`config.mk`:
```
export PLATFORM = ihp-sg13g2
export DESIGN_NAME = pc_sequencer
export DESIGN_NICKNAME = d
export VERILOG_FILES = /design/src/rtl/pc_seq_pkg.sv /design/src/rtl/ras_stack.sv /design/src/rtl/pc_sequencer.sv
export SDC_FILE = /design/constraint.sdc
export NUM_CORES = 1
export LEC_CHECK = 0
export ABC_AREA = 1
export BUFFER_PORTS_ARGS = -buffer_cell sg13g2_buf_2
export CAP_MARGIN = 5
export CORE_UTILIZATION = 50
export CTS_BUF_LIST = sg13g2_buf_8
export CTS_CLUSTER_SIZE = 8
export DETAILED_ROUTE_END_ITERATION = 8
export PLACE_DENSITY = 0.69
export SETUP_SLACK_MARGIN = 0.4
export SLEW_MARGIN = 20
export SYNTH_ARGS = -nofsm -noshare
export SYNTH_HDL_FRONTEND = slang
export SYNTH_HIERARCHICAL = 1
export SYNTH_SLANG_ARGS = --single-unit
```
`constraint.sdc`:
```
create_clock -name clk -period 8.3 [get_ports clk]
set_input_delay 1.66 -clock clk [delete_from_list [all_inputs] [get_ports clk]]
set_output_delay 1.66 -clock clk [all_outputs]
set_load 0.005 [all_outputs]
```
`src/rtl/pc_seq_pkg.sv`:
```
// Shared next-PC source encoding and the fixed-priority source selector
// for the program-counter sequencer.
package pc_seq_pkg;

  localparam logic [2:0] SEL_SEQ = 3'd0;
  localparam logic [2:0] SEL_BR  = 3'd1;
  localparam logic [2:0] SEL_J   = 3'd2;
  localparam logic [2:0] SEL_JAL = 3'd3;
  localparam logic [2:0] SEL_JR  = 3'd4;

  // jr > jal > jump > branch > sequential
  function automatic logic [2:0] pick_source(input logic jr, input logic jal,
                                             input logic jump, input logic branch);
    if (jr)          return SEL_JR;
    else if (jal)    return SEL_JAL;
    else if (jump)   return SEL_J;
    else if (branch) return SEL_BR;
    else             return SEL_SEQ;
  endfunction

endpackage

```
`src/rtl/ras_stack.sv`:
```
// Circular return-address stack: push overwrites the oldest entry when full,
// pop on empty is ignored, hold freezes everything.
module ras_stack
  import pc_seq_pkg::*;
#(
  parameter int DEPTH = 4,
  parameter int WIDTH = 32,
  localparam int PTR_W = $clog2(DEPTH),
  localparam int CNT_W = PTR_W + 1
) (
  input  logic             clk,
  input  logic             reset,
  input  logic             hold,
  input  logic             push,
  input  logic             pop,
  input  logic [WIDTH-1:0] push_data,
  output logic [WIDTH-1:0] top,
  output logic [CNT_W-1:0] count
);

  localparam logic [CNT_W-1:0] FULL = CNT_W'(DEPTH);

  logic [WIDTH-1:0] mem [DEPTH];
  logic [PTR_W-1:0] ptr;
  logic [PTR_W-1:0] ptr_inc;
  logic [PTR_W-1:0] ptr_dec;
  logic [CNT_W-1:0] cnt;

  assign ptr_inc = ptr + PTR_W'(1);
  assign ptr_dec = ptr - PTR_W'(1);

  always_ff @(posedge clk) begin
    if (reset) begin
      ptr <= '0;
      cnt <= '0;
      for (int i = 0; i < DEPTH; i++) mem[i] <= '0;
    end else if (!hold) begin
      if (push) begin
        // Pointer wrap naturally discards the oldest entry once full.
        ptr          <= ptr_inc;
        mem[ptr_inc] <= push_data;
        if (cnt != FULL) cnt <= cnt + CNT_W'(1);
      end else if (pop && cnt != '0) begin
        ptr <= ptr_dec;
        cnt <= cnt - CNT_W'(1);
      end
    end
  end

  assign top   = (cnt == '0) ? '0 : mem[ptr];
  assign count = cnt;

endmodule

```
`src/rtl/pc_sequencer.sv`:
```
// Registered program counter with prioritised next-PC sources, stall, and a
// return-address stack that predicts jr targets and flags mispredictions.
module pc_sequencer
  import pc_seq_pkg::*;
#(
  parameter int                ADDR_W    = 32,
  parameter int                JT_W      = 26,
  parameter int                RAS_DEPTH = 4,
  parameter logic [ADDR_W-1:0] RESET_PC  = '0
) (
  input  logic                       clk,
  input  logic                       reset,
  input  logic                       stall,
  input  logic                       jal,
  input  logic                       jump,
  input  logic                       jr,
  input  logic                       branch,
  input  logic signed [ADDR_W-1:0]   branch_offset,
  input  logic [JT_W-1:0]            jump_target,
  input  logic [ADDR_W-1:0]          jr_target,
  output logic [ADDR_W-1:0]          pc,
  output logic [ADDR_W-1:0]          pc_plus1,
  output logic [ADDR_W-1:0]          ras_top,
  output logic [$clog2(RAS_DEPTH):0] ras_count,
  output logic                       ras_mispredict
);

  logic [ADDR_W-1:0] pc_p1;
  logic              mispredict_p1;
  logic [ADDR_W-1:0] np;
  logic [ADDR_W-1:0] pc_next;
  logic [2:0]        sel;
  logic              miss;

  assign np  = pc_p1 + ADDR_W'(1);
  assign sel = pick_source(jr, jal, jump, branch);

  always_comb begin
    pc_next = np;
    case (sel)
      SEL_JR:         pc_next = jr_target;
      SEL_JAL, SEL_J: pc_next = {np[ADDR_W-1:JT_W], jump_target};
      SEL_BR:         pc_next = np + branch_offset;
      default:        pc_next = np;
    endcase
  end

  // An empty stack has no prediction, so any jr against it counts as a miss.
  assign miss = (ras_count == '0) || (ras_top != jr_target);

  ras_stack #(
    .DEPTH (RAS_DEPTH),
    .WIDTH (ADDR_W)
  ) u_ras (
    .clk       (clk),
    .reset     (reset),
    .hold      (stall),
    .push      (sel == SEL_JAL),
    .pop       (sel == SEL_JR),
    .push_data (np),
    .top       (ras_top),
    .count     (ras_count)
  );

  // Stage p1: architectural PC and mispredict flag
  always_ff @(posedge clk) begin
    if (reset) begin
      pc_p1         <= RESET_PC;
      mispredict_p1 <= 1'b0;
    end else if (!stall) begin
      pc_p1         <= pc_next;
      mispredict_p1 <= (sel == SEL_JR) && miss;
    end
  end

  assign pc             = pc_p1;
  assign pc_plus1       = np;
  assign ras_mispredict = mispredict_p1;

endmodule

```
# Word-level counts from Yosys, hierarchy flattened
# Memories as Yosys holds them, arrays and structs flattened. A register that Yosys moved wholly into a read port is not among the register bits.
# Index checks and enable logic that the tools add are counted.
[word_totals]
word_cells = 51
mem_bits_rw = 128
output_inout_bits = 100
mem_count = 1
reg_bits = 38
input_bits = 97
[memory_table]
columns = ["memory", "depth", "width", "read_ports", "rd_clocked_by_memory_dff", "write_ports", "line", "rtl"]
rows = [
  ["u_ras.mem", 4, 32, 1, 1, 4, "ras_stack.sv:23", "logic [WIDTH-1:0] mem [DEPTH];"],
]
[op_classes]
n_eq_ne = 7
mux = 22
n_reduce_logical = 10
n_bitwise = 1
addsub = 6
[op_table]
columns = ["operator", "count"]
rows = [
  ["$pmux W32 S3", 1],
  ["$mux W32", 2],
  ["$add A32 B1 Y32 const B", 1],
  ["$add A32 B32 Y32", 1],
  ["$ne A32 B32 Y1", 1],
  ["$reduce_or A32 Y1", 1],
  ["$mux W2", 7],
  ["$mux W3", 4],
  ["$mux W1", 8],
  ["$eq A3 B2 Y1 const B", 2],
  ["$add A3 B1 Y3 const B", 1],
  ["$eq A3 B1 Y1 const B", 1],
  ["$eq A3 B3 Y1 const B", 1],
  ["$logic_not A3 Y1", 1],
  ["$ne A3 B3 Y1 const B", 1],
  ["$reduce_and A3 Y1", 1],
  ["$reduce_bool A3 Y1", 1],
  ["$sub A3 B1 Y3 const B", 1],
  ["$add A2 B1 Y2 const B", 1],
  ["$logic_and A1 B1 Y1", 2],
  ["$ne A2 B2 Y1 const B", 1],
  ["$reduce_and A2 Y1", 1],
  ["$reduce_bool A2 Y1", 1],
  ["$reduce_or A2 Y1", 1],
  ["3 further kinds", 3],
]

# Longest topological paths before layout
# Gate-level depths: netlist of the first run.
[logic_depth]
depth_word = 11
mapped_depth = 39
ltp_nobuf = 38

# Hierarchy
# The synthesis of the first run kept the hierarchy.
[modules_own_cells]
columns = ["module", "seq_area_each_um2", "cells_per_inst", "area_per_inst_um2", "instances"]
rows = [
  ["ras_stack", 6613.5, 758, 12178.3, 1],
  ["pc_sequencer", 1616.6, 644, 7306.4, 1],
]

# Worst setup path after synthesis of the first run
# OpenSTA, ideal clock, no wires.
[synth_path]
path_type = "flip-flop to output port"
startpoint = "register pc_p1[0] (netlist: pc[0])"
endpoint = "output pc_plus1[31]"
stages_incl_launch_ff = 25
arrival_time_ns = 2.612
path_buffers = 1
path_slack_ns = 4.028
required_ns = 6.640
path_cell_list = "dfrbpq_1 -> buf_8 -> nand3_1 -> nor2_2 -> nand3_1 -> nand2b_1 -> nand2b_2 -> nor2_2 -> nand3_1 -> nor2_2 -> nand2_2 -> nor2_2 -> nand3_1 -> nand3b_1 -> nor2_2 -> nand3_1 -> nor2_2 -> nand2_2 -> nor3_2 -> nand2_2 -> nor2b_2 -> nand2_2 -> nor2b_2 -> nand3_1 -> xnor2_1"
[synth_via]
elab_chain_cells = 1
[synth_lines]
columns = ["item", "line", "rtl"]
rows = [
  ["from (decl)", "pc_sequencer.sv:28", "logic [ADDR_W-1:0] pc_p1;"],
  ["from (signal assigned)", "pc_sequencer.sv:71", "pc_p1 <= pc_next;"],
  ["$add A32 B1 Y32", "pc_sequencer.sv:35", "assign np = pc_p1 + ADDR_W'(1);"],
  ["to (decl)", "pc_sequencer.sv:22", "output logic [ADDR_W-1:0] pc_plus1,"],
]
# Every way passes these cells.

# Worst setup path after layout of the first run
[layout_path]
startpoint = "register pc_p1[0] (netlist: pc[0])"
endpoint = "output pc_plus1[30]"
# The elaborated chain is that of the path after synthesis.

==> reports/results.ini, run 1 <==
[setup_path]
ff2ff_path_depth=32
cp-endpoint=pc_plus1[30]
timing.rr.start=pc[0]$_SDFFE_PP0N_
cp_cell_sequence=nand3_1 > nor2_2 > nand3_1 > nand2b_1 > nand2b_2 > nor2_2 > nand3_1 > nor2_2 > nand2_2 > nor2_2 > nand3_1 > nand3b_1 > nor2_2 > nand3_1 > nor2_2 > nand2_2 > nor3_2 > nand2_2 > nor2b_2 > nand2_2 > nor2b_2 > nand2_1 > xnor2_1 > buf_2
slowest_stage=dfrbpq_1
cp.arrival_ps=3570
start_kind=register
path_buf_inv=1
cp_slowest_stage_delay_ps=250
cp_max_fo=7
required_ps=6640
r2r_slack_ps=4480
crit_path_frequent_cell=nor2_2
critPathTopFamily=simple AND/OR/NAND/NOR gates
r2r_end=pc[31]$_SDFFE_PP0N_
critPathCaptureType=output pin
cp.depth=24
crit_start=pc[0]$_SDFFE_PP0N_
path_class=reg2out

[timing]
final_hold_viol_count=0
grt_setup_unrepaired=false
final-setup-viol-count=0
timing.fmax_mhz=191
drv_fanout=1
final_max_slew_viol_count=0
slew_headroom_pct=82.6
fin_crit_ps=5230
fin_setup_tns_ps=0
worst_pin_slew_ps=436
period_share_pct=63.0
fin_skew_ps=13.0

[drt]
routed_wl_um=51000
metal2Wirelength_um=26300
wl_metal4_um=2970
drt-pass1-iter-count=5
wl_metal3_um=21700
vias=10800
antenna_left=0
via_per_inst=5.86
drcViolationCount=0
drt_iter0_drc=806
wire_per_inst_um=27.6

[floorplanning]
fp.dieH_um=232
start_util_pct=51.4
io-pin-count=197
well_tap_count=0
coreArea_um2=37900
die_x_um=232
num_rows=51
die_area_um2=54000

[clock_tree]
clkTransAtPathRegs_ps=30
cts_resized=0
cts_buffer_depth=3
insertion_delay_ps=310
clock_tree.root_cell=buf_8
cts_hold_buf=0
clock_sinks=168
htreeDepth=5
cts_setup_buffers=0
cts_made_buffers=49
cts_tree=built

[power_and_ir_drop]
seqPwrFrac_pct=53.7
p_sw_share_pct=21.5
max-vdd-ir-drop_mv=3.43
powerDensity_nw_per_um2=90.1
p_int_mw=1.66
p_leak_nw=1010
p_clk_share_pct=32.9
p_switching_uw=454
pwr-share-comb_pct=13.3

[yosys]
syn_area_um2=19500
synthTopCellsByArea=dfrbpq_1 42%, o21ai_1 9.0%, nand2_1 9.0%, inv_1 4.7%, a21o_1 3.7%
synth_commonest_cells=242 x nand2_1, 194 x o21ai_1, 169 x inv_1, 168 x dfrbpq_1, 79 x a21oi_1
yosysMostFrequentCell=nand2_1
synth.yosys.seq_area_share_pct=42.2
synth_top_area_share_pct=42.2
netlist_instances=1402
ys_types=34
ys_ff_latch=168
yosysWarnings=4
synth_area_leader_cell=dfrbpq_1
ys_dominant_reg_cell=dfrbpq_1
syn_avg_cell_area_um2=13.9

[cells_and_area]
area_delta_synth_final_pct=20.3
nNetsFinal=1935
final_area_um2=23400
drive_gt1_share_pct=15.1
final_util_pct=61.8
antenna_cells=0

[global_route]
grt_max_degree=17
grt_pass1_wl_um=75800
grt_overflow=0
antenna_found_initial=0
grtUsageTotal_pct=12.3
grt_pass1_vias=10600

[place]
place_congestion=0.602
portBuffers=196
dp_hpwl_um=41400
placed_cell_area_um2=22200

[min_path]
hp-class=reg2reg

[outcome]
outcome=complete, but fails checks
violations=max-fanout violations

[job]
drv_cap=0

how the worst min path moves through the flow:
stage                                         startpoint                             end  slack, ps  depth (start not counted)
after CTS                 u_ras/mem[0][19]$_SDFFCE_PN0P_  u_ras/mem[0][19]$_SDFFCE_PN0P_        290                          2
final                      u_ras/mem[0][5]$_SDFFCE_PN0P_   u_ras/mem[0][5]$_SDFFCE_PN0P_        290                          2
after floorplan            u_ras/mem[0][0]$_SDFFCE_PN0P_   u_ras/mem[0][0]$_SDFFCE_PN0P_        260                          2
after detailed placement  u_ras/mem[1][11]$_SDFFCE_PN0P_  u_ras/mem[1][11]$_SDFFCE_PN0P_        280                          2
after global routing       u_ras/mem[0][5]$_SDFFCE_PN0P_   u_ras/mem[0][5]$_SDFFCE_PN0P_        300                          2
after global placement     u_ras/mem[0][7]$_SDFFCE_PN0P_   u_ras/mem[0][7]$_SDFFCE_PN0P_        280                          2
area by class of cell:
type	instances	area, um^2
Fill cell	2093	14500
Tie cell	168	1220
Inverter	172	953
Clock inverter	8	43.5
Timing Repair Buffer	292	2470
Clock buffer	49	1160
Sequential cell	168	8230
Multi-Input combinational cell	987	9360
layout by cell type (no fill, tap or decap), types with 23 or more instances in the layout:
cell	count
a21o_1	57
a21oi_1	79
a221oi_1	46
buf_1	96
buf_2	196
buf_8	49
dfrbpq_1	168
inv_1	177
nand2_1	242
nand2b_1	78
nand3_1	75
nor2_1	59
nor2b_1	23
o21ai_1	194
tiehi	168
xnor2_1	44
metrics by stage:
| step | std cells | power (mW) | hold WS, ps | setup WS [ps] |
|---|---|---|---|---|
| 2_1_floorplan | 1568 | 1.31 | 265 | 4030 |
| 6_report | 1844 | 2.11 | 286 | 3070 |
| 3_3_place_gp | 1787 | 1.42 | 275 | 3610 |
| 4_1_cts | 1844 | 2.11 | 288 | 3110 |
| 3_5_place_dp | 1787 | 1.42 | 279 | 3460 |
| 5_1_grt | 1844 | 2.18 | 299 | 2710 |
flip-flops by register name, summed over array words and instances (netlist names), named ones only:
signal and count:
pc 32, ras_mispredict 1, u_ras/count 3, u_ras/mem 128, u_ras/ptr 2
layer usage:
layer / part of all wire, % / track usage (%) / vias up
Metal1: - / - / 5467
Metal2: 52 / 31.4 / 4897
Metal3: 43 / 18.6 / 440
Metal4: 5.8 / 0.395 / 0
Metal5: 0 / 0 / -
cell families (layout without fill, tap and decap cells):
kind of cell,count (synthesis),count (layout),synth area share [%]
and+or+nand+nor,545,545,23.4
AOI/OAI and AO/OA,381,381,20.2
buffers and inverters,245,521,9.63
DFF,168,168,42.2
xor gates and xnor gates,61,61,4.54
other,2,168,0.0745
power groups by stage:
stage | clock (mW) | sequential [mW] | combinational [mW]
2_1_floorplan | 0 | 1.14 | 0.174
3_3_place_gp | 0 | 1.14 | 0.275
3_5_place_dp | 0 | 1.14 | 0.277
4_1_cts | 0.698 | 1.13 | 0.279
5_1_grt | 0.735 | 1.14 | 0.311
6_report | 0.695 | 1.13 | 0.282
worst min-delay path, stage by stage (launching register included):
cell	delay (ps)
dfrbpq_1	170
nand2_1	40
o21ai_1	40
(Power assumes the default switching activity.)
==> inputs of run 2 (changes only) <==
ABC_AREA = 0   (was 1)
PLACE_DENSITY = 0.71   (was 0.69)
clock period = 4.7 ns   (was 8.3 ns; I/O delays follow)
==> reports/results.ini, run 2 <==
[setup_path]
timing.rr.start=pc[2]$_SDFFE_PP0N_
crit_start=pc[2]$_SDFFE_PP0N_
cp_max_fo=8  ; +1
cp_slowest_stage_delay_ps=370  ; +120 ps
start_kind=register
path_class=reg2out
cp.arrival_ps=3040  ; -530 ps
required_ps=3760  ; -2880 ps
r2r_slack_ps=1170  ; -3310 ps
critPathCaptureType=output pin
cp_cell_sequence=and4_1 > and4_1 > and4_1 > nand4_1 > nor3_2 > and2_2 > nand2_1 > nor4_2 > and3_1 > xnor2_1 > buf_2
slowest_stage=nand4_1
r2r_end=pc[24]$_SDFFE_PP0N_
ff2ff_path_depth=18  ; -44%
crit_path_frequent_cell=and4_1
cp-endpoint=pc_plus1[30]

[cells_and_area]
regArea_um2=8230  ; unchanged
final_area_um2=25300  ; +7.9%
fillers=2313  ; +11%
multi_input_area_um2=11500  ; +23%
nNetsFinal=1959  ; +1.2%
antenna_cells=0  ; unchanged
top_register=u_ras/mem
final_common_cell=nand2_1
area_delta_synth_final_pct=15.9
drive_gt1_share_pct=16.0  ; +0.88 points
largest_register_ffs=128  ; unchanged
mostFrequentLayoutCells=252 x nand2_1, 196 x buf_2, 168 x dfrbpq_1, 168 x tiehi, 155 x o21ai_1

[power_and_ir_drop]
powerDensity_nw_per_um2=146  ; +62%
pwr-share-comb_pct=12.9  ; -0.4 points
p_clk_share_pct=33.0  ; about the same
max-vdd-ir-drop_mv=2.61  ; -24%
p_sw_share_pct=20.1  ; -1.4 points
p_switching_uw=742  ; +63%
p_int_mw=2.95  ; +78%
seqPwrFrac_pct=54.1  ; +0.4 points
p_leak_nw=1200  ; +18%

[clock_tree]
insertion_delay_ps=310  ; about the same
cts_hold_buf=0  ; unchanged
clock_tree.root_cell=buf_8
cts_resized=0  ; unchanged
clock_sinks=168  ; unchanged
cts_setup_buffers=0  ; unchanged
cts_tree=built
clkTransAtPathRegs_ps=30  ; about the same
htreeDepth=5  ; unchanged
cts_buffer_depth=3  ; unchanged
cts_made_buffers=49  ; unchanged

[drt]
via_per_inst=5.96  ; +1.8%
top_layer_used=Metal5
metal2Wirelength_um=26400  ; +0.48%
wl_metal3_um=24100  ; +11%
drcViolationCount=0  ; unchanged
drt-pass1-iter-count=4  ; -1
drt_iter0_drc=721  ; -11%
routed_wl_um=52500  ; +2.9%
antenna_left=0  ; unchanged
vias=11100  ; +3.1%
wire_per_inst_um=28.1  ; +1.6%
wl_metal4_um=1980  ; -33%

[yosys]
netlist_instances=1444  ; +3.0%
yosysWarnings=4  ; unchanged
yosysMostFrequentCell=nand2_1
ys_dominant_reg_cell=dfrbpq_1
synthTopCellsByArea=dfrbpq_1 38%, nand2_1 8.4%, o21ai_1 6.4%, mux4_1 5.8%, xnor2_1 4.7%
synth_area_leader_cell=dfrbpq_1
syn_avg_cell_area_um2=15.1  ; +8.7%
synth_commonest_cells=252 x nand2_1, 168 x dfrbpq_1, 155 x o21ai_1, 85 x nor2_1, 81 x inv_1
ys_types=44  ; +29%
syn_area_um2=21800  ; +12%
ys_ff_latch=168  ; unchanged
synth.yosys.seq_area_share_pct=37.7  ; -4.5 points
synth_top_area_share_pct=37.7  ; -4.5 points

[floorplanning]
well_tap_count=0  ; unchanged
num_rows=54  ; +5.9%
start_util_pct=51.3  ; -0.070 points
io-pin-count=197  ; unchanged
die_area_um2=59500  ; +10%
coreArea_um2=42500  ; +12%
die_x_um=244  ; +4.9%
fp.dieH_um=244  ; +4.9%

[job]
drv_cap=0  ; unchanged

[timing]
worst_pin_slew_ps=545  ; +110 ps
final_max_slew_viol_count=0  ; unchanged
final-setup-viol-count=0  ; unchanged
grt_setup_unrepaired=false
fin_crit_ps=3980
timing.fmax_mhz=251
drv_fanout=1  ; unchanged
fin_skew_ps=8.89  ; -4.09 ps
slew_headroom_pct=78.3  ; -4.4 points
fin_setup_tns_ps=0  ; unchanged
period_share_pct=84.6
final_hold_viol_count=0  ; unchanged
layout_setup_ws_ps=722  ; -2350 ps
whs_ps=292  ; +6.09 ps

[place]
dp_hpwl_um=42400  ; +2.5%
portBuffers=196  ; unchanged
dp_slack_ps=794  ; -2670 ps
place_congestion=0.585  ; -2.8%
placed_cell_area_um2=24100  ; +8.3%

[global_route]
grt_pass1_wl_um=78600  ; +3.7%
grtUsageTotal_pct=11.4  ; -0.83 points
grt_overflow=0  ; unchanged
grt_max_degree=17  ; unchanged
antenna_found_initial=0  ; unchanged
grt_pass1_vias=11200  ; +6.0%

[outcome]
violations=max-fanout violations
outcome=complete, but fails checks

[min_path]
hp-class=reg2reg

==> run 2: cell count changes after synthesis, moves of 21 or more <==
cell / before / now
inv_1: 169 / 81
a22oi_1: 4 / 38
nand2b_1: 78 / 15
nor2_1: 59 / 85
a21o_1: 57 / 10
buf_1: 43 / 67
nor3_1: 7 / 28
o21ai_1: 194 / 155
xor2_1: 17 / 48
nand3_1: 75 / 25
mux4_1: 0 / 33
nor2b_1: 23 / 53
xnor2_1: 44 / 70
==> run 2: worst min-delay path by stage <==
stage                                           endpoint                      startpoint  cells after the start
after floorplan            u_ras/mem[1][0]$_SDFFCE_PN0P_   u_ras/mem[1][0]$_SDFFCE_PN0P_                      2
after global placement    u_ras/mem[0][23]$_SDFFCE_PN0P_  u_ras/mem[0][23]$_SDFFCE_PN0P_                      2
after detailed placement  u_ras/mem[2][13]$_SDFFCE_PN0P_  u_ras/mem[2][13]$_SDFFCE_PN0P_                      2
after CTS                 u_ras/mem[1][16]$_SDFFCE_PN0P_  u_ras/mem[1][16]$_SDFFCE_PN0P_                      2
after global routing      u_ras/mem[2][13]$_SDFFCE_PN0P_  u_ras/mem[2][13]$_SDFFCE_PN0P_                      2
final                     u_ras/mem[1][16]$_SDFFCE_PN0P_  u_ras/mem[1][16]$_SDFFCE_PN0P_                      2
==> run 2: logic make-up (layout without fill, tap and decap cells) <==
kind of cell    after synthesis  count (layout)  share of synthesized area (%)
simple gates                591             591                           23.3
mux                          45              45                           6.76
other cells                   2             168                         0.0666
compound gates              316             316                           14.7
flops                       168             168                           37.7
xor+xnor                    118             118                           7.85
buf+inv                     204             462                           9.55
==> run 2: stage by stage <==
| step | std cells | utilization [%] | power, mW |
|---|---|---|---|
| after floorplan | 1610 | - | 2.34 |
| after global placement | 1811 | 56.6 | 2.48 |
| after detailed placement | 1811 | 56.6 | 2.49 |
| after CTS | 1868 | 59.5 | 3.69 |
| after global routing | 1868 | 59.5 | 3.81 |
| final | 1868 | 59.5 | 3.69 |
==> run 2: layout make-up <==
cell class / instances / share of cell area (%)
Multi-Input combinational cell: 1070 / 45.4
Inverter: 83 / 1.82
Sequential cell: 168 / 32.6
Timing Repair Buffer: 322 / 10.7
Tie cell: 168 / 4.82
Clock inverter: 8 / 0.172
Clock buffer: 49 / 4.57
==> run 2: critical path: cells and delay by family (launching register included) <==
kind	cells	cell delay (ps)
xor+xnor	1	360
simple gates	9	1930
buf+inv	1	180
flops	1	260
==> run 2: metal layers <==
metal / GRT usage, % / vias to the layer above
Metal5: 0 / -
Metal1: - / 5751
Metal4: 0.396 / 2
Metal2: 27.1 / 5101
Metal3: 19.0 / 284
==> run 2: power groups by stage <==
stage | clock [mW] | combinational, mW | sequential, mW
after global placement | 0 | 0.467 | 2.02
final | 1.22 | 0.477 | 2.00
after global routing | 1.29 | 0.522 | 2.00
after floorplan | 0 | 0.337 | 2.00
after detailed placement | 0 | 0.471 | 2.02
after CTS | 1.22 | 0.473 | 2.00
==> inputs of run 3 (changes only) <==
PLACE_DENSITY = 0.68   (was 0.71)
clock period = 4 ns   (was 4.7 ns; I/O delays follow)
==> reports/results.ini, run 3 (same netlist as run 2, synthesis figures left out) <==
[outcome]
outcome=complete, but fails checks
violations=max-fanout violations

[drt]
via_per_inst=5.93  ; -0.56%
wl_metal4_um=2490  ; +26%
top_layer_used=Metal5
routed_wl_um=53300  ; +1.6%
drcViolationCount=0  ; unchanged
metal2Wirelength_um=26200  ; -0.61%
vias=11200  ; +0.50%
drt-pass1-iter-count=5  ; +1
drt_iter0_drc=682  ; -5.4%
wire_per_inst_um=28.2  ; +0.52%
wl_metal3_um=24600  ; +2.0%
antenna_left=0  ; unchanged

[global_route]
antenna_found_initial=0  ; unchanged
grt_overflow=0  ; unchanged
grt_max_degree=17  ; unchanged
grtUsageTotal_pct=11.5  ; +0.086 points
grt_pass1_wl_um=78600  ; about the same
grt_pass1_vias=11000  ; -1.4%

[cells_and_area]
fillers=2401  ; +3.8%
antenna_cells=0  ; unchanged
stdcell_count=1888  ; +1.1%
final_common_cell=nand2_1
largest_register_ffs=128  ; unchanged
final_area_um2=25400  ; +0.65%
top_register=u_ras/mem
mostFrequentLayoutCells=252 x nand2_1, 199 x buf_2, 168 x tiehi
drive_gt1_share_pct=16.3  ; +0.36 points
area_delta_synth_final_pct=16.7
final_util_pct=59.8  ; +0.38 points
nNetsFinal=1979  ; +1.0%

[setup_path]
cp.arrival_ps=2600  ; -440 ps
r2r_slack_ps=740  ; -430 ps
crit_start=pc[3]$_SDFFE_PP0N_
critPathCaptureType=output pin
path_class=reg2out
start_kind=register
cp-endpoint=pc_plus1[30]
ff2ff_path_depth=19  ; +1
r2r_end=pc[24]$_SDFFE_PP0N_
required_ps=3200  ; -560 ps
cp_max_fo=6  ; -2
timing.rr.start=pc[3]$_SDFFE_PP0N_

[timing]
final-setup-viol-count=0  ; unchanged
layout_setup_ws_ps=604  ; -118 ps
drv_fanout=1  ; unchanged
fin_skew_ps=9.78  ; +0.886 ps
slew_headroom_pct=79.7  ; +1.5 points
timing.fmax_mhz=294
worst_pin_slew_ps=508  ; -36.9 ps
whs_ps=293  ; +0.953 ps
fin_crit_ps=3400
grt_setup_unrepaired=false
fin_setup_tns_ps=0  ; unchanged
period_share_pct=84.9
final_max_slew_viol_count=0  ; unchanged
final_hold_viol_count=0  ; unchanged

[floorplanning]
die_x_um=244  ; unchanged
io-pin-count=197  ; unchanged
fp.dieH_um=244  ; unchanged
start_util_pct=51.3  ; unchanged
coreArea_um2=42500  ; unchanged
die_area_um2=59500  ; unchanged
num_rows=54  ; unchanged
well_tap_count=0  ; unchanged

[clock_tree]
clkTransAtPathRegs_ps=30  ; about the same
cts_buffer_depth=3  ; unchanged
htreeDepth=5  ; unchanged
cts_tree=built
insertion_delay_ps=310  ; about the same
clock_sinks=168  ; unchanged
cts_hold_buf=0  ; unchanged
clock_tree.root_cell=buf_8
cts_made_buffers=49  ; unchanged

[place]
dp_hpwl_um=43400  ; +2.3%
dp_slack_ps=339  ; -455 ps
dp.cells=1820  ; +0.50%
placed_cell_area_um2=24100  ; +0.27%
portBuffers=196  ; unchanged
place_congestion=0.510  ; -13%

[power_and_ir_drop]
p_clk_share_pct=32.7  ; -0.3 points
p_total_mw=4.33  ; +17%
powerDensity_nw_per_um2=170  ; +17%
pwr-share-comb_pct=13.0  ; about the same
max-vdd-ir-drop_mv=5.49  ; +110%
p_int_mw=3.47  ; +18%
p_switching_uw=862  ; +16%
p_sw_share_pct=19.9  ; -0.19 points
p_leak_nw=1170  ; -2.2%
seqPwrFrac_pct=54.2  ; about the same

[job]
drv_cap=0  ; unchanged

[min_path]
hp-class=reg2reg

-- run 3: cell types whose count changed in the layout (fill, tap and decap cells not counted), sizes merged --
cell,previous run,this run
buf,371,391
-- run 3: worst min path at each step --
| stage | from | to | slack [ps] | cells after the start |
|---|---|---|---|---|
| finish | u_ras/mem[1][25]$_SDFFCE_PN0P_ | u_ras/mem[1][25]$_SDFFCE_PN0P_ | 290 | 2 |
| CTS | u_ras/mem[2][5]$_SDFFCE_PN0P_ | u_ras/mem[2][5]$_SDFFCE_PN0P_ | 290 | 2 |
| global route | u_ras/mem[0][1]$_SDFFCE_PN0P_ | u_ras/mem[0][1]$_SDFFCE_PN0P_ | 300 | 2 |
| floorplan | u_ras/mem[1][0]$_SDFFCE_PN0P_ | u_ras/mem[1][0]$_SDFFCE_PN0P_ | 270 | 2 |
| global placement | u_ras/mem[1][16]$_SDFFCE_PN0P_ | u_ras/mem[1][16]$_SDFFCE_PN0P_ | 280 | 2 |
| detailed placement | u_ras/mem[2][10]$_SDFFCE_PN0P_ | u_ras/mem[2][10]$_SDFFCE_PN0P_ | 280 | 2 |
-- run 3: power by group through the flow --
stage | registers [mW] | logic [mW] | clock network, mW
floorplan | 2.36 | 0.396 | 0
global placement | 2.37 | 0.550 | 0
detailed placement | 2.37 | 0.555 | 0
CTS | 2.35 | 0.558 | 1.43
global route | 2.35 | 0.618 | 1.50
finish | 2.35 | 0.566 | 1.42
-- run 3: what timing repair did --
action,4_1_cts,5_1_grt
gates resized for setup,1,7
setup buffers,2,9
pin swaps,1,9
endpoints found under the setup margin,2,9
-- run 3: area by class of cell --
class	count	area [um^2]	area share, %
Multi-Input combinational cell	1070	11500	45.1
Inverter	83	459	1.80
Tie cell	168	1220	4.79
Timing Repair Buffer	342	2840	11.2
Sequential cell	168	8240	32.4
Clock buffer	49	1160	4.54
Clock inverter	8	43.5	0.171
-- run 3: per-layer routing --
layer / vias up / GRT usage [%]
Metal3: 292 / 19.1
Metal2: 5111 / 26.8
Metal1: 5786 / -
Metal5: - / 0
Metal4: 5 / 0.894
-- run 3: critical path: stages (launching register included) --
cell	delay [ps]
dfrbpq_2	210
and4_2	240
and4_1	190
and4_1	190
nand4_1	120
buf_2	130
nor3_2	130
and2_2	170
nand2_1	100
nor4_2	230
and3_2	190
buf_1	110
xnor2_1	140
buf_2	130
